## src/rtl/tag_ring_pkg.sv

```systemverilog
// Shared definitions for the tag_ring_sync slice: slot-state encoding and
// the round-robin pointer increment used by every ring pointer.
package tag_ring_pkg;

    typedef enum logic [1:0] {
        SLOT_FREE    = 2'd0,
        SLOT_LDMEM   = 2'd1,
        SLOT_COMPUTE = 2'd2,
        SLOT_STMEM   = 2'd3
    } slot_state_e;

    // Next pointer value, wrapping from depth-1 back to 0.
    function automatic int unsigned ptr_inc(input int unsigned ptr, input int unsigned depth);
        return (ptr >= depth - 1) ? 0 : ptr + 1;
    endfunction

endpackage

```

## src/rtl/tag_ring_slot.sv

```systemverilog
// One buffer slot of the tag ring: lifecycle state, pending-reuse counter and
// the two flags captured when the slot is freshly allocated.
module tag_ring_slot
    import tag_ring_pkg::*;
#(
    parameter int unsigned REUSE_W       = 4,
    parameter int unsigned STORE_ENABLED = 1
) (
    input  logic               clk,
    input  logic               reset,
    input  logic               alloc_i,
    input  logic               bias_i,
    input  logic               ddr_i,
    input  logic               reuse_i,
    input  logic               ld_done_i,
    input  logic               cmp_done_i,
    input  logic               st_done_i,
    output slot_state_e        state_o,
    output logic [REUSE_W-1:0] reuse_cnt_o,
    output logic               bias_o,
    output logic               ddr_o
);

    slot_state_e        state_q, state_d;
    logic [REUSE_W-1:0] cnt_q, cnt_d;
    logic               bias_q, bias_d;
    logic               ddr_q, ddr_d;

    // Slot lifecycle and reuse bookkeeping; a reuse and a non-final compute
    // done in the same cycle cancel out on the counter.
    always_comb begin
        state_d = state_q;
        cnt_d   = cnt_q;
        bias_d  = bias_q;
        ddr_d   = ddr_q;
        if (alloc_i) begin
            state_d = SLOT_LDMEM;
            bias_d  = bias_i;
            ddr_d   = ddr_i;
        end
        if (ld_done_i) begin
            state_d = SLOT_COMPUTE;
        end
        if (cmp_done_i) begin
            if (cnt_q != '0) begin
                cnt_d = cnt_q - REUSE_W'(1);
            end else begin
                state_d = (STORE_ENABLED != 0) ? SLOT_STMEM : SLOT_FREE;
            end
        end
        if (st_done_i) begin
            state_d = SLOT_FREE;
        end
        if (reuse_i) begin
            cnt_d = cnt_d + REUSE_W'(1);
        end
    end

    // Slot registers with synchronous reset.
    always_ff @(posedge clk) begin
        if (reset) begin
            state_q <= SLOT_FREE;
            cnt_q   <= '0;
            bias_q  <= 1'b0;
            ddr_q   <= 1'b0;
        end else begin
            state_q <= state_d;
            cnt_q   <= cnt_d;
            bias_q  <= bias_d;
            ddr_q   <= ddr_d;
        end
    end

    assign state_o     = state_q;
    assign reuse_cnt_o = cnt_q;
    assign bias_o      = bias_q;
    assign ddr_o       = ddr_q;

endmodule

```

## src/rtl/tag_ring_sync.sv

```systemverilog
// N-deep buffer-tag synchronizer between the decoder and the ldmem, compute
// and stmem engines. Optional statistics counters are enabled by defining
// TAG_RING_STATS_EN.
module tag_ring_sync
    import tag_ring_pkg::*;
#(
    parameter int unsigned NUM_TAGS      = 4,
    parameter int unsigned TAG_W         = $clog2(NUM_TAGS),
    parameter int unsigned REUSE_W       = 4,
    parameter int unsigned STORE_ENABLED = 1
) (
    input  logic             clk,
    input  logic             reset,
    input  logic             tag_req,
    input  logic             tag_reuse,
    input  logic             tag_bias_prev_sw,
    input  logic             tag_ddr_pe_sw,
    output logic             tag_ready,
    output logic [TAG_W-1:0] tag,
    output logic             tag_done,
    output logic [TAG_W:0]   occupancy,
    input  logic             ldmem_tag_done,
    output logic             ldmem_tag_ready,
    output logic [TAG_W-1:0] ldmem_tag,
    input  logic             compute_tag_done,
    output logic             compute_tag_ready,
    output logic [TAG_W-1:0] compute_tag,
    output logic             compute_bias_prev_sw,
    input  logic             stmem_tag_done,
    output logic             stmem_tag_ready,
    output logic [TAG_W-1:0] stmem_tag,
    output logic             stmem_ddr_pe_sw
`ifdef TAG_RING_STATS_EN
    ,
    output logic [31:0]      stall_alloc_cycles,
    output logic [31:0]      reuse_hits
`endif
);

    slot_state_e        slot_state [NUM_TAGS];
    logic [REUSE_W-1:0] slot_cnt   [NUM_TAGS];
    logic               slot_bias  [NUM_TAGS];
    logic               slot_ddr   [NUM_TAGS];

    logic [TAG_W-1:0] alloc_q, alloc_d, ld_q, ld_d, cmp_q, cmp_d, st_q, st_d;
    logic [TAG_W-1:0] prev_q, prev_d;
    logic             prev_valid_q, prev_valid_d;

    logic fresh_ready, reuse_ready, prev_busy;
    logic fresh_acc, reuse_acc, ld_acc, cmp_acc, cmp_final, st_acc;
    logic [TAG_W:0] occ_c;
    logic           pend_c;

    // Readiness is decoded from registered slot state at each pointer.
    assign fresh_ready       = (slot_state[alloc_q] == SLOT_FREE);
    assign ldmem_tag_ready   = (slot_state[ld_q] == SLOT_LDMEM);
    assign compute_tag_ready = (slot_state[cmp_q] == SLOT_COMPUTE);
    assign stmem_tag_ready   = (slot_state[st_q] == SLOT_STMEM);

    assign ld_acc    = ldmem_tag_done & ldmem_tag_ready;
    assign cmp_acc   = compute_tag_done & compute_tag_ready;
    assign cmp_final = cmp_acc & (slot_cnt[cmp_q] == '0);
    assign st_acc    = stmem_tag_done & stmem_tag_ready;

    assign prev_busy   = (slot_state[prev_q] == SLOT_LDMEM) || (slot_state[prev_q] == SLOT_COMPUTE);
    // A slot taking its final compute done this cycle cannot be reused.
    assign reuse_ready = prev_valid_q & prev_busy & (slot_cnt[prev_q] != '1)
                       & ~(cmp_final & (cmp_q == prev_q));

    assign tag_ready = tag_reuse ? reuse_ready : fresh_ready;
    assign tag       = tag_reuse ? prev_q : alloc_q;
    assign fresh_acc = tag_req & ~tag_reuse & fresh_ready;
    assign reuse_acc = tag_req & tag_reuse & reuse_ready;

    for (genvar i = 0; i < NUM_TAGS; i++) begin : g_slot
        localparam logic [TAG_W-1:0] IDX = TAG_W'(i);
        tag_ring_slot #(
            .REUSE_W      (REUSE_W),
            .STORE_ENABLED(STORE_ENABLED)
        ) u_slot (
            .clk        (clk),
            .reset      (reset),
            .alloc_i    (fresh_acc && (alloc_q == IDX)),
            .bias_i     (tag_bias_prev_sw),
            .ddr_i      (tag_ddr_pe_sw),
            .reuse_i    (reuse_acc && (prev_q == IDX)),
            .ld_done_i  (ld_acc && (ld_q == IDX)),
            .cmp_done_i (cmp_acc && (cmp_q == IDX)),
            .st_done_i  (st_acc && (st_q == IDX)),
            .state_o    (slot_state[i]),
            .reuse_cnt_o(slot_cnt[i]),
            .bias_o     (slot_bias[i]),
            .ddr_o      (slot_ddr[i])
        );
    end

    // Pointer and previous-tag next state; a fresh grant overrides the
    // prev_valid clear from a final compute in the same cycle.
    always_comb begin
        alloc_d      = alloc_q;
        ld_d         = ld_q;
        cmp_d        = cmp_q;
        st_d         = st_q;
        prev_d       = prev_q;
        prev_valid_d = prev_valid_q;
        if (cmp_final && (prev_q == cmp_q)) begin
            prev_valid_d = 1'b0;
        end
        if (fresh_acc) begin
            alloc_d      = TAG_W'(ptr_inc(32'(alloc_q), NUM_TAGS));
            prev_d       = alloc_q;
            prev_valid_d = 1'b1;
        end
        if (ld_acc) begin
            ld_d = TAG_W'(ptr_inc(32'(ld_q), NUM_TAGS));
        end
        if (cmp_final) begin
            cmp_d = TAG_W'(ptr_inc(32'(cmp_q), NUM_TAGS));
        end
        if (st_acc) begin
            st_d = TAG_W'(ptr_inc(32'(st_q), NUM_TAGS));
        end
    end

    // Pointer registers with synchronous reset.
    always_ff @(posedge clk) begin
        if (reset) begin
            alloc_q      <= '0;
            ld_q         <= '0;
            cmp_q        <= '0;
            st_q         <= '0;
            prev_q       <= '0;
            prev_valid_q <= 1'b0;
        end else begin
            alloc_q      <= alloc_d;
            ld_q         <= ld_d;
            cmp_q        <= cmp_d;
            st_q         <= st_d;
            prev_q       <= prev_d;
            prev_valid_q <= prev_valid_d;
        end
    end

    // Count busy slots and detect any pending reuse.
    always_comb begin
        occ_c  = '0;
        pend_c = 1'b0;
        for (int unsigned i = 0; i < NUM_TAGS; i++) begin
            if (slot_state[i] != SLOT_FREE) begin
                occ_c = occ_c + (TAG_W+1)'(1);
            end
            if (slot_cnt[i] != '0) begin
                pend_c = 1'b1;
            end
        end
    end

    assign occupancy            = occ_c;
    assign tag_done             = (occ_c == '0) & ~pend_c;
    assign ldmem_tag            = ld_q;
    assign compute_tag          = cmp_q;
    assign stmem_tag            = st_q;
    assign compute_bias_prev_sw = slot_bias[cmp_q];
    assign stmem_ddr_pe_sw      = slot_ddr[st_q];

`ifdef TAG_RING_STATS_EN
    logic [31:0] stall_q, stall_d, hits_q, hits_d;

    // Saturating stall and reuse-hit counters.
    always_comb begin
        stall_d = stall_q;
        hits_d  = hits_q;
        if (tag_req && !tag_ready && (stall_q != '1)) begin
            stall_d = stall_q + 32'd1;
        end
        if (reuse_acc && (hits_q != '1)) begin
            hits_d = hits_q + 32'd1;
        end
    end

    // Statistics registers with synchronous reset.
    always_ff @(posedge clk) begin
        if (reset) begin
            stall_q <= '0;
            hits_q  <= '0;
        end else begin
            stall_q <= stall_d;
            hits_q  <= hits_d;
        end
    end

    assign stall_alloc_cycles = stall_q;
    assign reuse_hits         = hits_q;
`endif

endmodule
```

## config.mk

```make
export PLATFORM = asap7
export DESIGN_NAME = tag_ring_sync
export DESIGN_NICKNAME = d
export VERILOG_FILES = /design/src/rtl/tag_ring_pkg.sv /design/src/rtl/tag_ring_slot.sv /design/src/rtl/tag_ring_sync.sv
export SDC_FILE = /design/constraint.sdc
export NUM_CORES = 1
export LEC_CHECK = 0
export BUFFER_PORTS_ARGS = -buffer_cell BUFx2_ASAP7_75t_R
export CAP_MARGIN = 20
export CORE_MARGIN = 1.2
export CORE_UTILIZATION = 61
export CORNER = TC
export CTS_CLUSTER_DIAMETER = 40
export DETAILED_ROUTE_END_ITERATION = 6
export GPL_ROUTABILITY_DRIVEN = 0
export GPL_TIMING_DRIVEN = 0
export PLACE_DENSITY = 0.85
export RECOVER_POWER = 100
export SLEW_MARGIN = 10
export SYNTH_ARGS = -nofsm -noshare
export SYNTH_HDL_FRONTEND = slang
export SYNTH_HIERARCHICAL = 1
export SYNTH_MINIMUM_KEEP_SIZE = 0
export SYNTH_SLANG_ARGS = --single-unit
```

## constraint.sdc

```tcl
# times in ps, capacitances in fF
create_clock -name clk -period 416 [get_ports clk]
set_clock_uncertainty 5 [all_clocks]
set_input_delay 20.8 -clock clk [delete_from_list [all_inputs] [get_ports clk]]
set_output_delay 20.8 -clock clk [all_outputs]
set_load 3 [all_outputs]
```

==> flow_summary.toml <==
[yosys]
synth_compound_area_share_pct = 21.53
synth.most_common_cell = "INVx1"
synth-simple-area-share_pct = 35.81
synth_nets = 396
seq_area_frac_synth_pct = 28.05
synth_seq_cells = 43
synth_top_area_share_pct = 28.05
async_flop_share_pct = 0
synth_comb_area_leader = "simple AND/OR/NAND/NOR gates"
ys_types = 31
syn_avg_cell_area_um2 = 0.1155
synth_common_cells = "54 x INVx1, 43 x DFFHQNx1, 28 x NAND2x1"
synth_fa_ha_area_share_pct = 0.2935
synthCells = 387
synth.area.top_cells = "DFFHQNx1 28%, OA211x2 6.8%, AOI21x1 6.0%, NAND2x1 5.5%, OA21x2 5.5%"
ys_warn_count = 36
synth_area_um2 = 44.70
yosys.area.top_type = "DFFHQNx1"
synth_ff_type = "DFFHQNx1"
synthXorXnorAreaFrac_pct = 5.382

[placed_design]
pre_cts_slack_ps = -15.49
postPlaceCellArea_um2 = 48.33
portBuffers = 25
dp_cells = 474
hpwl_um = 708

[power]
ir_worst_vdd_uv = 1527
powerDensity_nw_per_um2 = 5309
leakagePower_nw = 56.70
totalPowerFinal_uw = 270.7

[route]
dr.pass1.iters = 4
routed_wl_um = 946
avgRoutedWirePerCell_um = 1.866
vias = 3670
vias_per_cell = 7.239
dr.first_iter.drc_count = 40
drcViolationCount = 0
antenna_left = 0

[worst_setup_path]
crit_chain = "INVx1 > OR2x2 > AOI21x1 > OA21x2 > OR4x1 > AOI211x1 > AND4x2 > INVx3 > OR5x1 > AOI21x1 > OA211x2"
endpoint = "g_slot[1].u_slot/reuse_cnt_o[3]"
path_delay_family = "simple AND/OR/NAND/NOR gates"
crit_fanout = 5
reg2reg_depth = 11
ff2ff_setup_slack_ps = 10
crit_top_cell = "AOI21x1"
startpoint_type = "flip-flop"
worst_ep_required_time_ps = 456
critPathBufInv = 2
reg2reg_from = "g_slot[3].u_slot/state_o[1]"
worst-path-stages = 11
cp-end-kind = "flip-flop"
worstReg2RegEnd = "g_slot[1].u_slot/reuse_cnt_o[3]"
crit_slowest_cell = "DFFHQNx1"
slowest_delay_ps = 56
cp.arrival_ps = 446
crit_start = "g_slot[3].u_slot/state_o[1]"
critical_path_class = "flip-flop to flip-flop"

[finish]
drive_above_1_share_pct = 44.72
fin_cells = 507
syn_to_final_growth_pct = 14.06
design_area_um2 = 50.99
nets = 453
diodes = 0
fin_util_pct = 71.85

[timing]
max_freq_ghz = 2.461
hold_viol_final = 0
fin_crit_ps = 406.4
relSlewSlack_pct = 78.13
rsz0062_at_grt = "true"
drv_slew = 0
finalSetupViolations = 0
tightest_slew_ps = 69.99
finalCritPeriodShare_pct = 97.69
setup_slack_ps = 9.607

[floorplanning]
floorplan.initialDensity_pct = 63.00
fp-row-count = 31
die_width_um = 10.96
ios = 27
core_area_um2 = 70.96
dieArea_um2 = 120.1
die_height_um = 10.96

[cts]
clk_pin_slew_worst_paths_ps = 42
cts_tree = "built"
clk_latency_ps = 57
ctsRootBufferMaster = "BUFx2"
clockBufferDepth = 2
cts_buffers = 5
cts_sinks = 43
htreeDepth = 2

[global_routing]
track_usage_pct = 9.592
grt_pass1_vias = 3299
grt_remaining_overflow = 0
grt_max_degree = 14
grt_pass1_wl_mm = 1.533

[worst_hold_path]
min-delay-path-class = "input pin to flip-flop"

[run_status]
status = "finished clean"

[job]
drv_cap = 0
==> logic make-up (layout without fill, tap and decap cells) <==
kind of cell | Yosys count | count (layout)
adders and majority gates | 1 | 1
buffers and inverters | 76 | 134
DFF | 43 | 43
and+or+nand+nor | 165 | 165
xor gates and xnor gates | 15 | 15
AOI/OAI and AO/OA | 87 | 87
==> what timing repair did <==
item / 4_1_cts / 5_1_grt
setup endpoints to repair: 12 / 11
hold buffers: 4 / 0
setup buffers: 10 / 11
pin swaps: 3 / 9
endpoints found under the hold margin: 10 / 0
gates resized for setup: 11 / 4
==> cell usage in the layout, fill, tap and decap left out, drive strengths merged <==
| cell type | n |
|---|---|
| OR4 | 11 |
| AND2 | 21 |
| INV | 69 |
| AND3 | 28 |
| AND4 | 13 |
| NOR2 | 9 |
| NAND2 | 28 |
| DFFHQN | 43 |
| OA211 | 26 |
| OA21 | 24 |
| OAI21 | 5 |
| OR5 | 12 |
| XOR2 | 1 |
| OR3 | 19 |
| AOI211 | 1 |
| NOR3 | 1 |
| OR2 | 18 |
| BUF | 65 |
| AND5 | 4 |
| MAJ | 1 |
| XNOR2 | 14 |
| AO21 | 8 |
| AOI21 | 23 |
| NAND3 | 1 |
==> report_power, final <==
| group | internal, mW | leakage [nW] | switching, mW | total, mW |
|---|---|---|---|---|
| clock network | 0.0167 | 0.563 | 0.0427 | 0.0594 |
| registers | 0.129 | 9.67 | 0.00306 | 0.132 |
| logic | 0.0382 | 46.5 | 0.0413 | 0.0795 |
| total | 0.184 | 56.7 | 0.0870 | 0.271 |
==> final cells by class <==
| type | count | area (um2) |
|---|---|---|
| clock buffer | 6 | 0.4374 |
| fill | 398 | 19.97 |
| sequential | 43 | 12.60 |
| timing repair buffer | 50 | 3.937 |
| buffer | 9 | 0.7144 |
| clock inverter | 2 | 0.1458 |
| multi-input combinational | 268 | 28.14 |
| inverter | 67 | 3.208 |
| tap | 62 | 1.808 |
==> registers in the layout, summed over array words and instances (netlist names) <==
name                       count
g_slot.u_slot/state_o          8
compute_tag                    2
stmem_tag                      2
prev_valid_q                   1
g_slot.u_slot/ddr_o            4
prev_q                         2
alloc_q                        2
ldmem_tag                      2
g_slot.u_slot/reuse_cnt_o     16
g_slot.u_slot/bias_o           4
==> through the flow <==
stage / setup TNS [ps] / hold WS [ps]
finish: 0 / 2.578
global route: -3.076 / 1.019
CTS: 0 / 1.191
detailed placement: -70.97 / 50.82
global placement: -31.80 / 49.49
floorplan: 0 / 10.51
==> worst min-delay path by stage <==
stage / startpoint / end / cells past startpoint
4_1_cts: reset / prev_valid_q / 3
5_1_grt: reset / prev_valid_q / 3
3_3_place_gp: reset / alloc_q[0] / 2
6_report: reset / prev_valid_q / 3
2_1_floorplan: reset / alloc_q[0] / 1
3_5_place_dp: reset / alloc_q[0] / 2
==> layer usage <==
metal | GRT usage (%) | share of wire, % | vias to the layer above | wire length [um]
M1 | - | - | 1458 | -
M2 | 22.94 | 39 | 1978 | 369
M3 | 19.26 | 49 | 224 | 465
M4 | 2.348 | 10 | 10 | 99
M5 | 1.747 | 1.3 | 0 | 12
M6 | 0 | 0 | 0 | 0
M7 | 0 | 0 | - | 0
==> tightest hold or removal path: stages <==
cell    delay [ps]
BUFx2           13
BUFx2           31
NOR2x1          17
(Power assumes the default switching activity.)
